## src/rtl/mips_pkg.sv

```systemverilog
// ============================================================================
//  Module  : mips_pkg
//  Brief   : Shared state encodings, opcodes, ALUOp codes and control word
//            for the multicycle MIPS controller.
//  Rev     : 1.0  initial release
// ============================================================================
`default_nettype none

package mips_pkg;

  typedef enum logic [3:0] {
    S_FETCH   = 4'd0,
    S_DECODE  = 4'd1,
    S_MEMADR  = 4'd2,
    S_MEMRD   = 4'd3,
    S_MEMWB   = 4'd4,
    S_MEMWR   = 4'd5,
    S_EXECUTE = 4'd6,
    S_ALUWB   = 4'd7,
    S_BRANCH  = 4'd8,
    S_ADDIEX  = 4'd9,
    S_ADDIWB  = 4'd10,
    S_JUMP    = 4'd11
  } state_t;

  localparam logic [5:0] C_OP_RTYPE = 6'b000000;
  localparam logic [5:0] C_OP_LW    = 6'b100011;
  localparam logic [5:0] C_OP_SW    = 6'b101011;
  localparam logic [5:0] C_OP_BEQ   = 6'b000100;
  localparam logic [5:0] C_OP_ADDI  = 6'b001000;
  localparam logic [5:0] C_OP_J     = 6'b000010;

  localparam logic [1:0] C_ALUOP_ADD   = 2'b00;
  localparam logic [1:0] C_ALUOP_SUB   = 2'b01;
  localparam logic [1:0] C_ALUOP_FUNCT = 2'b10;

  localparam logic [1:0] C_SRCB_REG  = 2'b00;
  localparam logic [1:0] C_SRCB_FOUR = 2'b01;
  localparam logic [1:0] C_SRCB_IMM  = 2'b10;
  localparam logic [1:0] C_SRCB_IMM4 = 2'b11;

  localparam logic [1:0] C_PCSRC_ALU    = 2'b00;
  localparam logic [1:0] C_PCSRC_ALUOUT = 2'b01;
  localparam logic [1:0] C_PCSRC_JUMP   = 2'b10;

  typedef struct packed {
    logic       iord;
    logic       memwrite;
    logic       irwrite;
    logic       regwrite;
    logic       regdst;
    logic       memtoreg;
    logic       alusrca;
    logic [1:0] alusrcb;
    logic [1:0] aluop;
    logic [1:0] pcsrc;
    logic       pcwrite;
    logic       branch;
  } ctrl_t;

endpackage

`default_nettype wire

```

## src/rtl/mips_mc_outdec.sv

```systemverilog
// ============================================================================
//  Module  : mips_mc_outdec
//  Brief   : Moore output decoder, state -> control word.
//            JUMP state decoded only when MIPS_MC_JUMP_EN is defined.
//  Rev     : 1.0  initial release
// ============================================================================
`default_nettype none

module mips_mc_outdec
  import mips_pkg::*;
(
  input  state_t i_state,
  output ctrl_t  o_ctrl
);

  always_comb begin
    o_ctrl = '0;
    case (i_state)
      S_FETCH: begin
        o_ctrl.irwrite = 1'b1;
        o_ctrl.pcwrite = 1'b1;
        o_ctrl.alusrcb = C_SRCB_FOUR;
        o_ctrl.aluop   = C_ALUOP_ADD;
        o_ctrl.pcsrc   = C_PCSRC_ALU;
      end
      S_DECODE: begin
        o_ctrl.alusrcb = C_SRCB_IMM4;
        o_ctrl.aluop   = C_ALUOP_ADD;
      end
      S_MEMADR, S_ADDIEX: begin
        o_ctrl.alusrca = 1'b1;
        o_ctrl.alusrcb = C_SRCB_IMM;
        o_ctrl.aluop   = C_ALUOP_ADD;
      end
      S_MEMRD: begin
        o_ctrl.iord = 1'b1;
      end
      S_MEMWB: begin
        o_ctrl.regwrite = 1'b1;
        o_ctrl.memtoreg = 1'b1;
      end
      S_MEMWR: begin
        o_ctrl.iord     = 1'b1;
        o_ctrl.memwrite = 1'b1;
      end
      S_EXECUTE: begin
        o_ctrl.alusrca = 1'b1;
        o_ctrl.alusrcb = C_SRCB_REG;
        o_ctrl.aluop   = C_ALUOP_FUNCT;
      end
      S_ALUWB: begin
        o_ctrl.regwrite = 1'b1;
        o_ctrl.regdst   = 1'b1;
      end
      S_BRANCH: begin
        o_ctrl.alusrca = 1'b1;
        o_ctrl.alusrcb = C_SRCB_REG;
        o_ctrl.aluop   = C_ALUOP_SUB;
        o_ctrl.pcsrc   = C_PCSRC_ALUOUT;
        o_ctrl.branch  = 1'b1;
      end
      S_ADDIWB: begin
        o_ctrl.regwrite = 1'b1;
      end
`ifdef MIPS_MC_JUMP_EN
      S_JUMP: begin
        o_ctrl.pcwrite = 1'b1;
        o_ctrl.pcsrc   = C_PCSRC_JUMP;
      end
`endif
      default: o_ctrl = '0;
    endcase
  end

endmodule

`default_nettype wire

```

## src/rtl/mips_mc_control.sv

```systemverilog
// ============================================================================
//  Module  : mips_mc_control
//  Brief   : Multicycle MIPS Moore controller; j supported only when
//            MIPS_MC_JUMP_EN is defined, otherwise it is an illegal opcode.
//  Rev     : 1.0  initial release
// ============================================================================
`default_nettype none

module mips_mc_control
  import mips_pkg::*;
(
  input  logic       clk,
  input  logic       reset,
  input  logic [5:0] Op,
  input  logic       Zero,
  output logic       IorD,
  output logic       MemWrite,
  output logic       IRWrite,
  output logic       RegWrite,
  output logic       RegDst,
  output logic       MemtoReg,
  output logic       ALUSrcA,
  output logic [1:0] ALUSrcB,
  output logic [1:0] ALUOp,
  output logic [1:0] PCSrc,
  output logic       PCEn,
  output logic       IllegalOp,
  output logic [3:0] State
);

  state_t r_state;
  state_t w_next;
  logic   w_illegal;
  ctrl_t  w_ctrl;

  always_ff @(posedge clk) begin
    if (reset) r_state <= S_FETCH;
    else       r_state <= w_next;
  end

  always_comb begin
    w_next    = S_FETCH;
    w_illegal = 1'b0;
    case (r_state)
      S_FETCH:   w_next = S_DECODE;
      S_DECODE: begin
        case (Op)
          C_OP_LW, C_OP_SW: w_next = S_MEMADR;
          C_OP_RTYPE:       w_next = S_EXECUTE;
          C_OP_BEQ:         w_next = S_BRANCH;
          C_OP_ADDI:        w_next = S_ADDIEX;
`ifdef MIPS_MC_JUMP_EN
          C_OP_J:           w_next = S_JUMP;
`endif
          default: begin
            w_illegal = 1'b1;
            w_next    = S_FETCH;
          end
        endcase
      end
      S_MEMADR:  w_next = (Op == C_OP_SW) ? S_MEMWR : S_MEMRD;
      S_MEMRD:   w_next = S_MEMWB;
      S_EXECUTE: w_next = S_ALUWB;
      S_ADDIEX:  w_next = S_ADDIWB;
      default:   w_next = S_FETCH;
    endcase
  end

  mips_mc_outdec u_outdec (
    .i_state (r_state),
    .o_ctrl  (w_ctrl)
  );

  // Write enables are gated by reset so an aborted instruction commits nothing.
  assign IorD      = w_ctrl.iord;
  assign MemWrite  = w_ctrl.memwrite & ~reset;
  assign IRWrite   = w_ctrl.irwrite  & ~reset;
  assign RegWrite  = w_ctrl.regwrite & ~reset;
  assign RegDst    = w_ctrl.regdst;
  assign MemtoReg  = w_ctrl.memtoreg;
  assign ALUSrcA   = w_ctrl.alusrca;
  assign ALUSrcB   = w_ctrl.alusrcb;
  assign ALUOp     = w_ctrl.aluop;
  assign PCSrc     = w_ctrl.pcsrc;
  assign PCEn      = ~reset & (w_ctrl.pcwrite | (w_ctrl.branch & Zero));
  assign IllegalOp = ~reset & w_illegal;
  assign State     = r_state;

endmodule

`default_nettype wire
```

## config.mk

```make
export PLATFORM = asap7
export DESIGN_NAME = mips_mc_control
export DESIGN_NICKNAME = d
export VERILOG_FILES = /design/src/rtl/mips_pkg.sv /design/src/rtl/mips_mc_outdec.sv /design/src/rtl/mips_mc_control.sv
export SDC_FILE = /design/constraint.sdc
export NUM_CORES = 1
export LEC_CHECK = 0
export BUFFER_PORTS_ARGS = -buffer_cell BUFx2_ASAP7_75t_R
export CORE_AREA = 1.2 1.2 5.3 5.5
export CORNER = TC
export CTS_BUF_LIST = BUFx4_ASAP7_75t_R
export DETAILED_ROUTE_END_ITERATION = 8
export DIE_AREA = 0 0 6.5 6.7
export PLACE_DENSITY = 0.79
export SYNTH_ARGS = -nofsm -noshare
export SYNTH_HDL_FRONTEND = slang
export SYNTH_SLANG_ARGS = --single-unit
```

## constraint.sdc

```tcl
# times in ps, capacitances in fF
create_clock -name clk -period 430 [get_ports clk]
set_input_delay 43 -clock clk [delete_from_list [all_inputs] [get_ports clk]]
set_output_delay 43 -clock clk [all_outputs]
set_load 3 [all_outputs]
```

==> results.md, run 1 <==
* Status: complete, no violations
* Least-Margin Pin Slew at 115 ps
* # hold bufs at CTS at 0
* Gr usage total at 4.99%
* Fmax at 3.15 GHz
* Post-CTS setup buffer count at 0
* Cells after Synth at 70
* Max Cap Viol at 0
* Max reg flops at 4
* Row cnt at 15
* Die ar. at between 40 and 50 µm²
* Worst Hold Path Cells at 2
* Post-cts resize count at 0
* HP Class: in -> reg
* Endpoints failing hold at 0
* Die Span Y at 6.70 µm
* Port Buffers at 26
* Final core area utilization at 61.3%
* Clock slew seen by the registers of the worst setup and hold paths at 10 ps
* Clock sink count at 4
* Synth area leaders: DFFHQNx1, AND3x1, OA21x2
* Total CTS buffers at 3
* PnR worst setup slack at ~110 ps
* Sequential area share after synthesis at 15.4%
* Worst setup path startpoint: State[0]$_SDFF_PP0_
* Synth unique cells at 30
* Core area at roughly 16 µm²
* Critical Path Source Type: flop
* First-pass GRT wire length at between 200 and 300 µm
* Final Skew at 1.37 ps
* Routed WL at 167 µm
* Count leader, synth: AND3x1
* Final nets at 104
* Clock latency on the worst-skew pair at approximately 45 ps
* Total power at 41.7 µW
* Vias per Instance at around 5.7
* Hold EP: State[3]$_SDFF_PP0_
* Synth warnings at 1
* Starting density of the core at between 40% and 50%
* Worst R2R End: State[0]$_SDFF_PP0_
* Rel. slew slack at approximately 64%
* Largest net degree at the start of global routing at 15
* Asr flop ratio synth at 0%
* Synth Flop Type: DFFHQNx1
* Syn avg cell area at roughly 0.11 µm²
* Final non-filler cell total at 123
* Min cycle time layout at 318 ps
* Final instance area at 10.1 µm²
* Finish-stage setup viols at 0
* Root Driver: BUFx4
* Leak at 10.1 nW
* Area of the mapped netlist at between 7 and 8 µm²
* Die Wd at 6.50 µm
* Reg2reg start: State[0]$_SDFF_PP0_
* First-pass iteration count of the detailed router at 2
* I/O pins at 28
* Pwr/cell area at 4140 mW/mm²
* Fin Setup TNS at 0 ps
* CTS tree: done
* # DRC at 0
* Register bit total from synthesis at 4
* Routed vias at 706
* First-iteration detailed-routing DRC count at 10
* Synth Net Count at roughly 80
* GRT Residual Overflow at 0
* Max-slew violations at 0
* Most frequent cells after synthesis: AND3x1, INVx1, OA21x2
* Req. time, crit path at 387 ps
* Max clock buf depth at 2
* Placed cell areas at between 9 and 10 µm²
* Share of cells above drive strength 1 at between 50 and 60%
* Vias in the first global route at 728
* CP Capture Type: output pin
* Final Wtd Congestion at around 0.45
* Worst Setup Path Type: reg -> out
* Max IR drop VDD at 1020 µV
* CP max-delay cell: DFFHQNx1
* HPWL after DPL at approximately 140 µm
* R2R setup slack at 183 ps
* Post-synth top area cell: DFFHQNx1
* Fin crit share at 73.9%
* R2R depth at 5
* RSZ-0062 raised after global routing: false
* Post-route ant nets at 0
* Hold path start: reset
* CP max stage delay at 93 ps
* # diodes at 0
* Placed cell count at between 100 and 150
* Synth-to-layout area growth at 33.2%
* Arrival time of the worst setup path at 275 ps
* Avg WL per Cell at 1.36 µm
* H-tree Lvls at 1
* Yosys top cell area share at 15.4%
* Dpl ws at 161 ps
* WHS at 18.2 ps
* Crit-path cells: INVx6 -> AND2x4 -> AND3x2 -> AND4x2 -> BUFx2
* CP Max Fanout at 11
[metal layers]
layer	GRT usage (%)	vias up	wire, µm
M2	7.58	357	51
M5	3.91	0	16
M7	0	-	0
M1	-	289	-
M4	1.55	21	14
M3	11.4	39	85
M6	0	0	0
[worst max path at each step]
stage	slack (ps)	endpoint	cells past startpoint
3_5_place_dp	161	IllegalOp	5
2_1_floorplan	193	PCSrc[0]	4
5_1_grt	106	IllegalOp	5
3_3_place_gp	160	IllegalOp	5
6_report	112	IllegalOp	5
4_1_cts	113	IllegalOp	5
[power breakdown]
part	internal (mW)	switching (mW)	total (mW)
Clock	0.0124	0.00465	0.0170
Combinational	0.00610	0.00578	0.0119
Sequential	0.0115	0.00128	0.0128
Total	0.0300	0.0117	0.0417
[cells by family (layout without fill, tap and decap cells)]
kind of cell    count (synthesis)  in the layout  synth area share [%]
compound gates                 16             16                  24.5
buf+inv                        17             40                  15.3
xor+xnor                        3              3                  6.37
simple gates                   29             29                  37.8
other cells                     1              1                 0.579
flops                           4              4                  15.4
[area by class of cell]
class	count	area (µm²)
Timing Repair Buffer	26	1.90
Clock buffer	3	0.306
Inverter	11	0.583
Multi-Input combinational cell	48	5.19
Tie cell	1	0.0437
Sequential cell	4	1.17
Tap cell	30	0.875
Fill cell	106	6.34
[worst max-delay path: cells and delay by family, from the launching register on]
| kind | cells | cell delay [ps] |
|---|---|---|
| and+or+nand+nor | 3 | 93 |
| DFF | 1 | 93 |
| buffers and inverters | 2 | 44 |
[layout by cell type (no fill, tap or decap), drive strengths merged]
master	n
AO21	2
OA211	2
DFFHQN	4
TIELO	1
OA22	1
AND4	4
AND5	1
OR4	2
AND2	5
XOR2	2
OAI21	2
AO33	1
NOR2	2
NAND2	1
XNOR2	1
OA21	5
AOI211	1
AND3	10
OR3	4
AOI21	2
BUF	29
INV	11
No activity file was read; power rests on OpenSTA's default activity.
==> inputs of run 2 (changes only) <==
==> constraint.sdc (replaced) <==
# times in ps, capacitances in fF
create_clock -name clk -period 310 [get_ports clk]
set_input_delay 31 -clock clk [delete_from_list [all_inputs] [get_ports clk]]
set_output_delay 31 -clock clk [all_outputs]
set_load 3 [all_outputs]
==> results.md, run 2 (same netlist as run 1, synthesis figures left out) <==
* HP Class: in -> reg
* Row cnt at 15
* HPWL after DPL at 142 µm
* Core area at 16.4 µm²
* First-iteration detailed-routing DRC count at 3
* Finish-stage setup viols at 0
* CP max stage delay at 84 ps
* CP Max Fanout at 10
* CTS tree: done
* Root Driver: BUFx4
* Rel. slew slack at 66.8%
* Max reg flops at 4
* Commonest cells after routing, fill and taps aside: BUFx2, AND3x1, INVx1, OA21x2
* Commonest non-fill, non-tap cell in the layout: BUFx2
* First-pass GRT wire length at 263 µm
* Die Span Y at between 6 and 7 µm
* Status: complete, no violations
* Dpl ws at roughly 58 ps
* Post-route ant nets at 0
* Max IR drop VDD at 1790 µV
* Die Wd at 6.50 µm
* Hold path start: reset
* Avg WL per Cell at ~1.3 µm
* Gr usage total at 4.68%
* Clock slew seen by the registers of the worst setup and hold paths at 10 ps
* Post-CTS setup buffer count at 0
* Port Buffers at 26
* Final nets at 105
* Endpoints failing hold at 0
* Reg2reg start: State[2]$_SDFF_PP0_
* Max clock buf depth at 2
* RSZ-0062 raised after global routing: false
* Starting density of the core at 46.0%
* Vias per Instance at 5.61
* H-tree Lvls at 1
* Max Cap Viol at 0
* Clock sink count at 4
* Die ar. at 43.6 µm²
* Placed cell count at between 100 and 150
* Fin Setup TNS at 0 ps
* Final non-filler cell total at about 120
* Final Wtd Congestion at roughly 0.46
* R2R depth at 5
* Routed vias at 696
* Worst setup path startpoint: State[1]$_SDFF_PP0_
* Pwr/cell area at between 5000 and 6000 mW/mm²
* Critical Path Source Type: flop
* Worst Setup Path Type: reg -> out
* Vias in the first global route at 678
* Req. time, crit path at approximately 280 ps
* Max-slew violations at 0
* I/O pins at 28
* Leak at between 10 and 15 nW
* Largest net degree at the start of global routing at 15
* Fmax at 3.33 GHz
* Fin crit share at 96.9%
* # DRC at 0
* Total CTS buffers at 3
* Synth-to-layout area growth at 34.4%
* Final Skew at 0.819 ps
* Crit-path cells: INVx2 -> AND2x4 -> OR4x2 -> AOI21x1 -> BUFx2
* Routed WL at around 170 µm
* CP max-delay cell: DFFHQNx1
* Least-Margin Pin Slew at 106 ps
* Clock latency on the worst-skew pair at ~44 ps
* Total power at 57.4 µW
* Min cycle time layout at approximately 300 ps
* Arrival time of the worst setup path at between 200 and 300 ps
* First-pass iteration count of the detailed router at 2
* # hold bufs at CTS at 0
* GRT Residual Overflow at 0
* PnR worst setup slack at roughly 9.8 ps
* # diodes at 0
* Share of cells above drive strength 1 at 59.6%
* Worst Hold Path Cells at 2
* CP Capture Type: output pin
* Post-cts resize count at 0
==> run 2: changes by cell type in the layout (fill, tap and decap cells not counted), sizes merged <==
cell,previous run,this run
BUF,29,30
==> run 2: metrics by stage <==
step / util [%] / area [µm²] / hold WS [ps]
6_report: 61.9 / 10.1 / 5.86
5_1_grt: 61.9 / 10.1 / 7.77
4_1_cts: 61.9 / 10.1 / 6.01
3_5_place_dp: 60.0 / 9.84 / 52.3
3_3_place_gp: 60.0 / 9.84 / 52.3
2_1_floorplan: - / 7.55 / 26.7
==> run 2: path summary, 6_finish.rpt <==
| path | slack, ps | to |
|---|---|---|
| hold / removal | 6 | State[3]$_SDFF_PP0_ |
| hold reg to reg | 94 | State[3]$_SDFF_PP0_ |
| setup reg to reg | 78 | State[1]$_SDFF_PP0_ |
| setup / recovery | 10 | RegWrite |
==> run 2: cell type report <==
type | instances | area (µm²)
Timing Repair Buffer | 27 | 1.98
Inverter | 11 | 0.583
Tie cell | 1 | 0.0437
Tap cell | 30 | 0.875
Sequential cell | 4 | 1.17
Multi-Input combinational cell | 48 | 5.19
Clock buffer | 3 | 0.306
Fill cell | 104 | 6.25
==> run 2: per-layer routing <==
metal  wire length, µm  vias to the layer above  global-route usage [%]
M1                   -                      291                       -
M2                  54                      345                    7.42
M3                  87                       44                    11.3
M4                  12                       16                    1.55
M5                  11                        0                    2.37
M6                   0                        0                       0
M7                   0                        -                       0
==> run 2: worst max-delay path, delay by kind of cell (launching register included) <==
family	cells	cell delay [ps]
flip-flops	1	84
AO/OA/AOI/OAI	1	13
AND/OR/NAND/NOR	2	75
buffers and inverters	2	52
==> run 2: report_power, final <==
part	internal, mW	switching, mW	total, mW
registers	0.0159	0.00102	0.0170
logic	0.00875	0.00875	0.0175
clock network	0.0171	0.00578	0.0229
total	0.0418	0.0155	0.0574
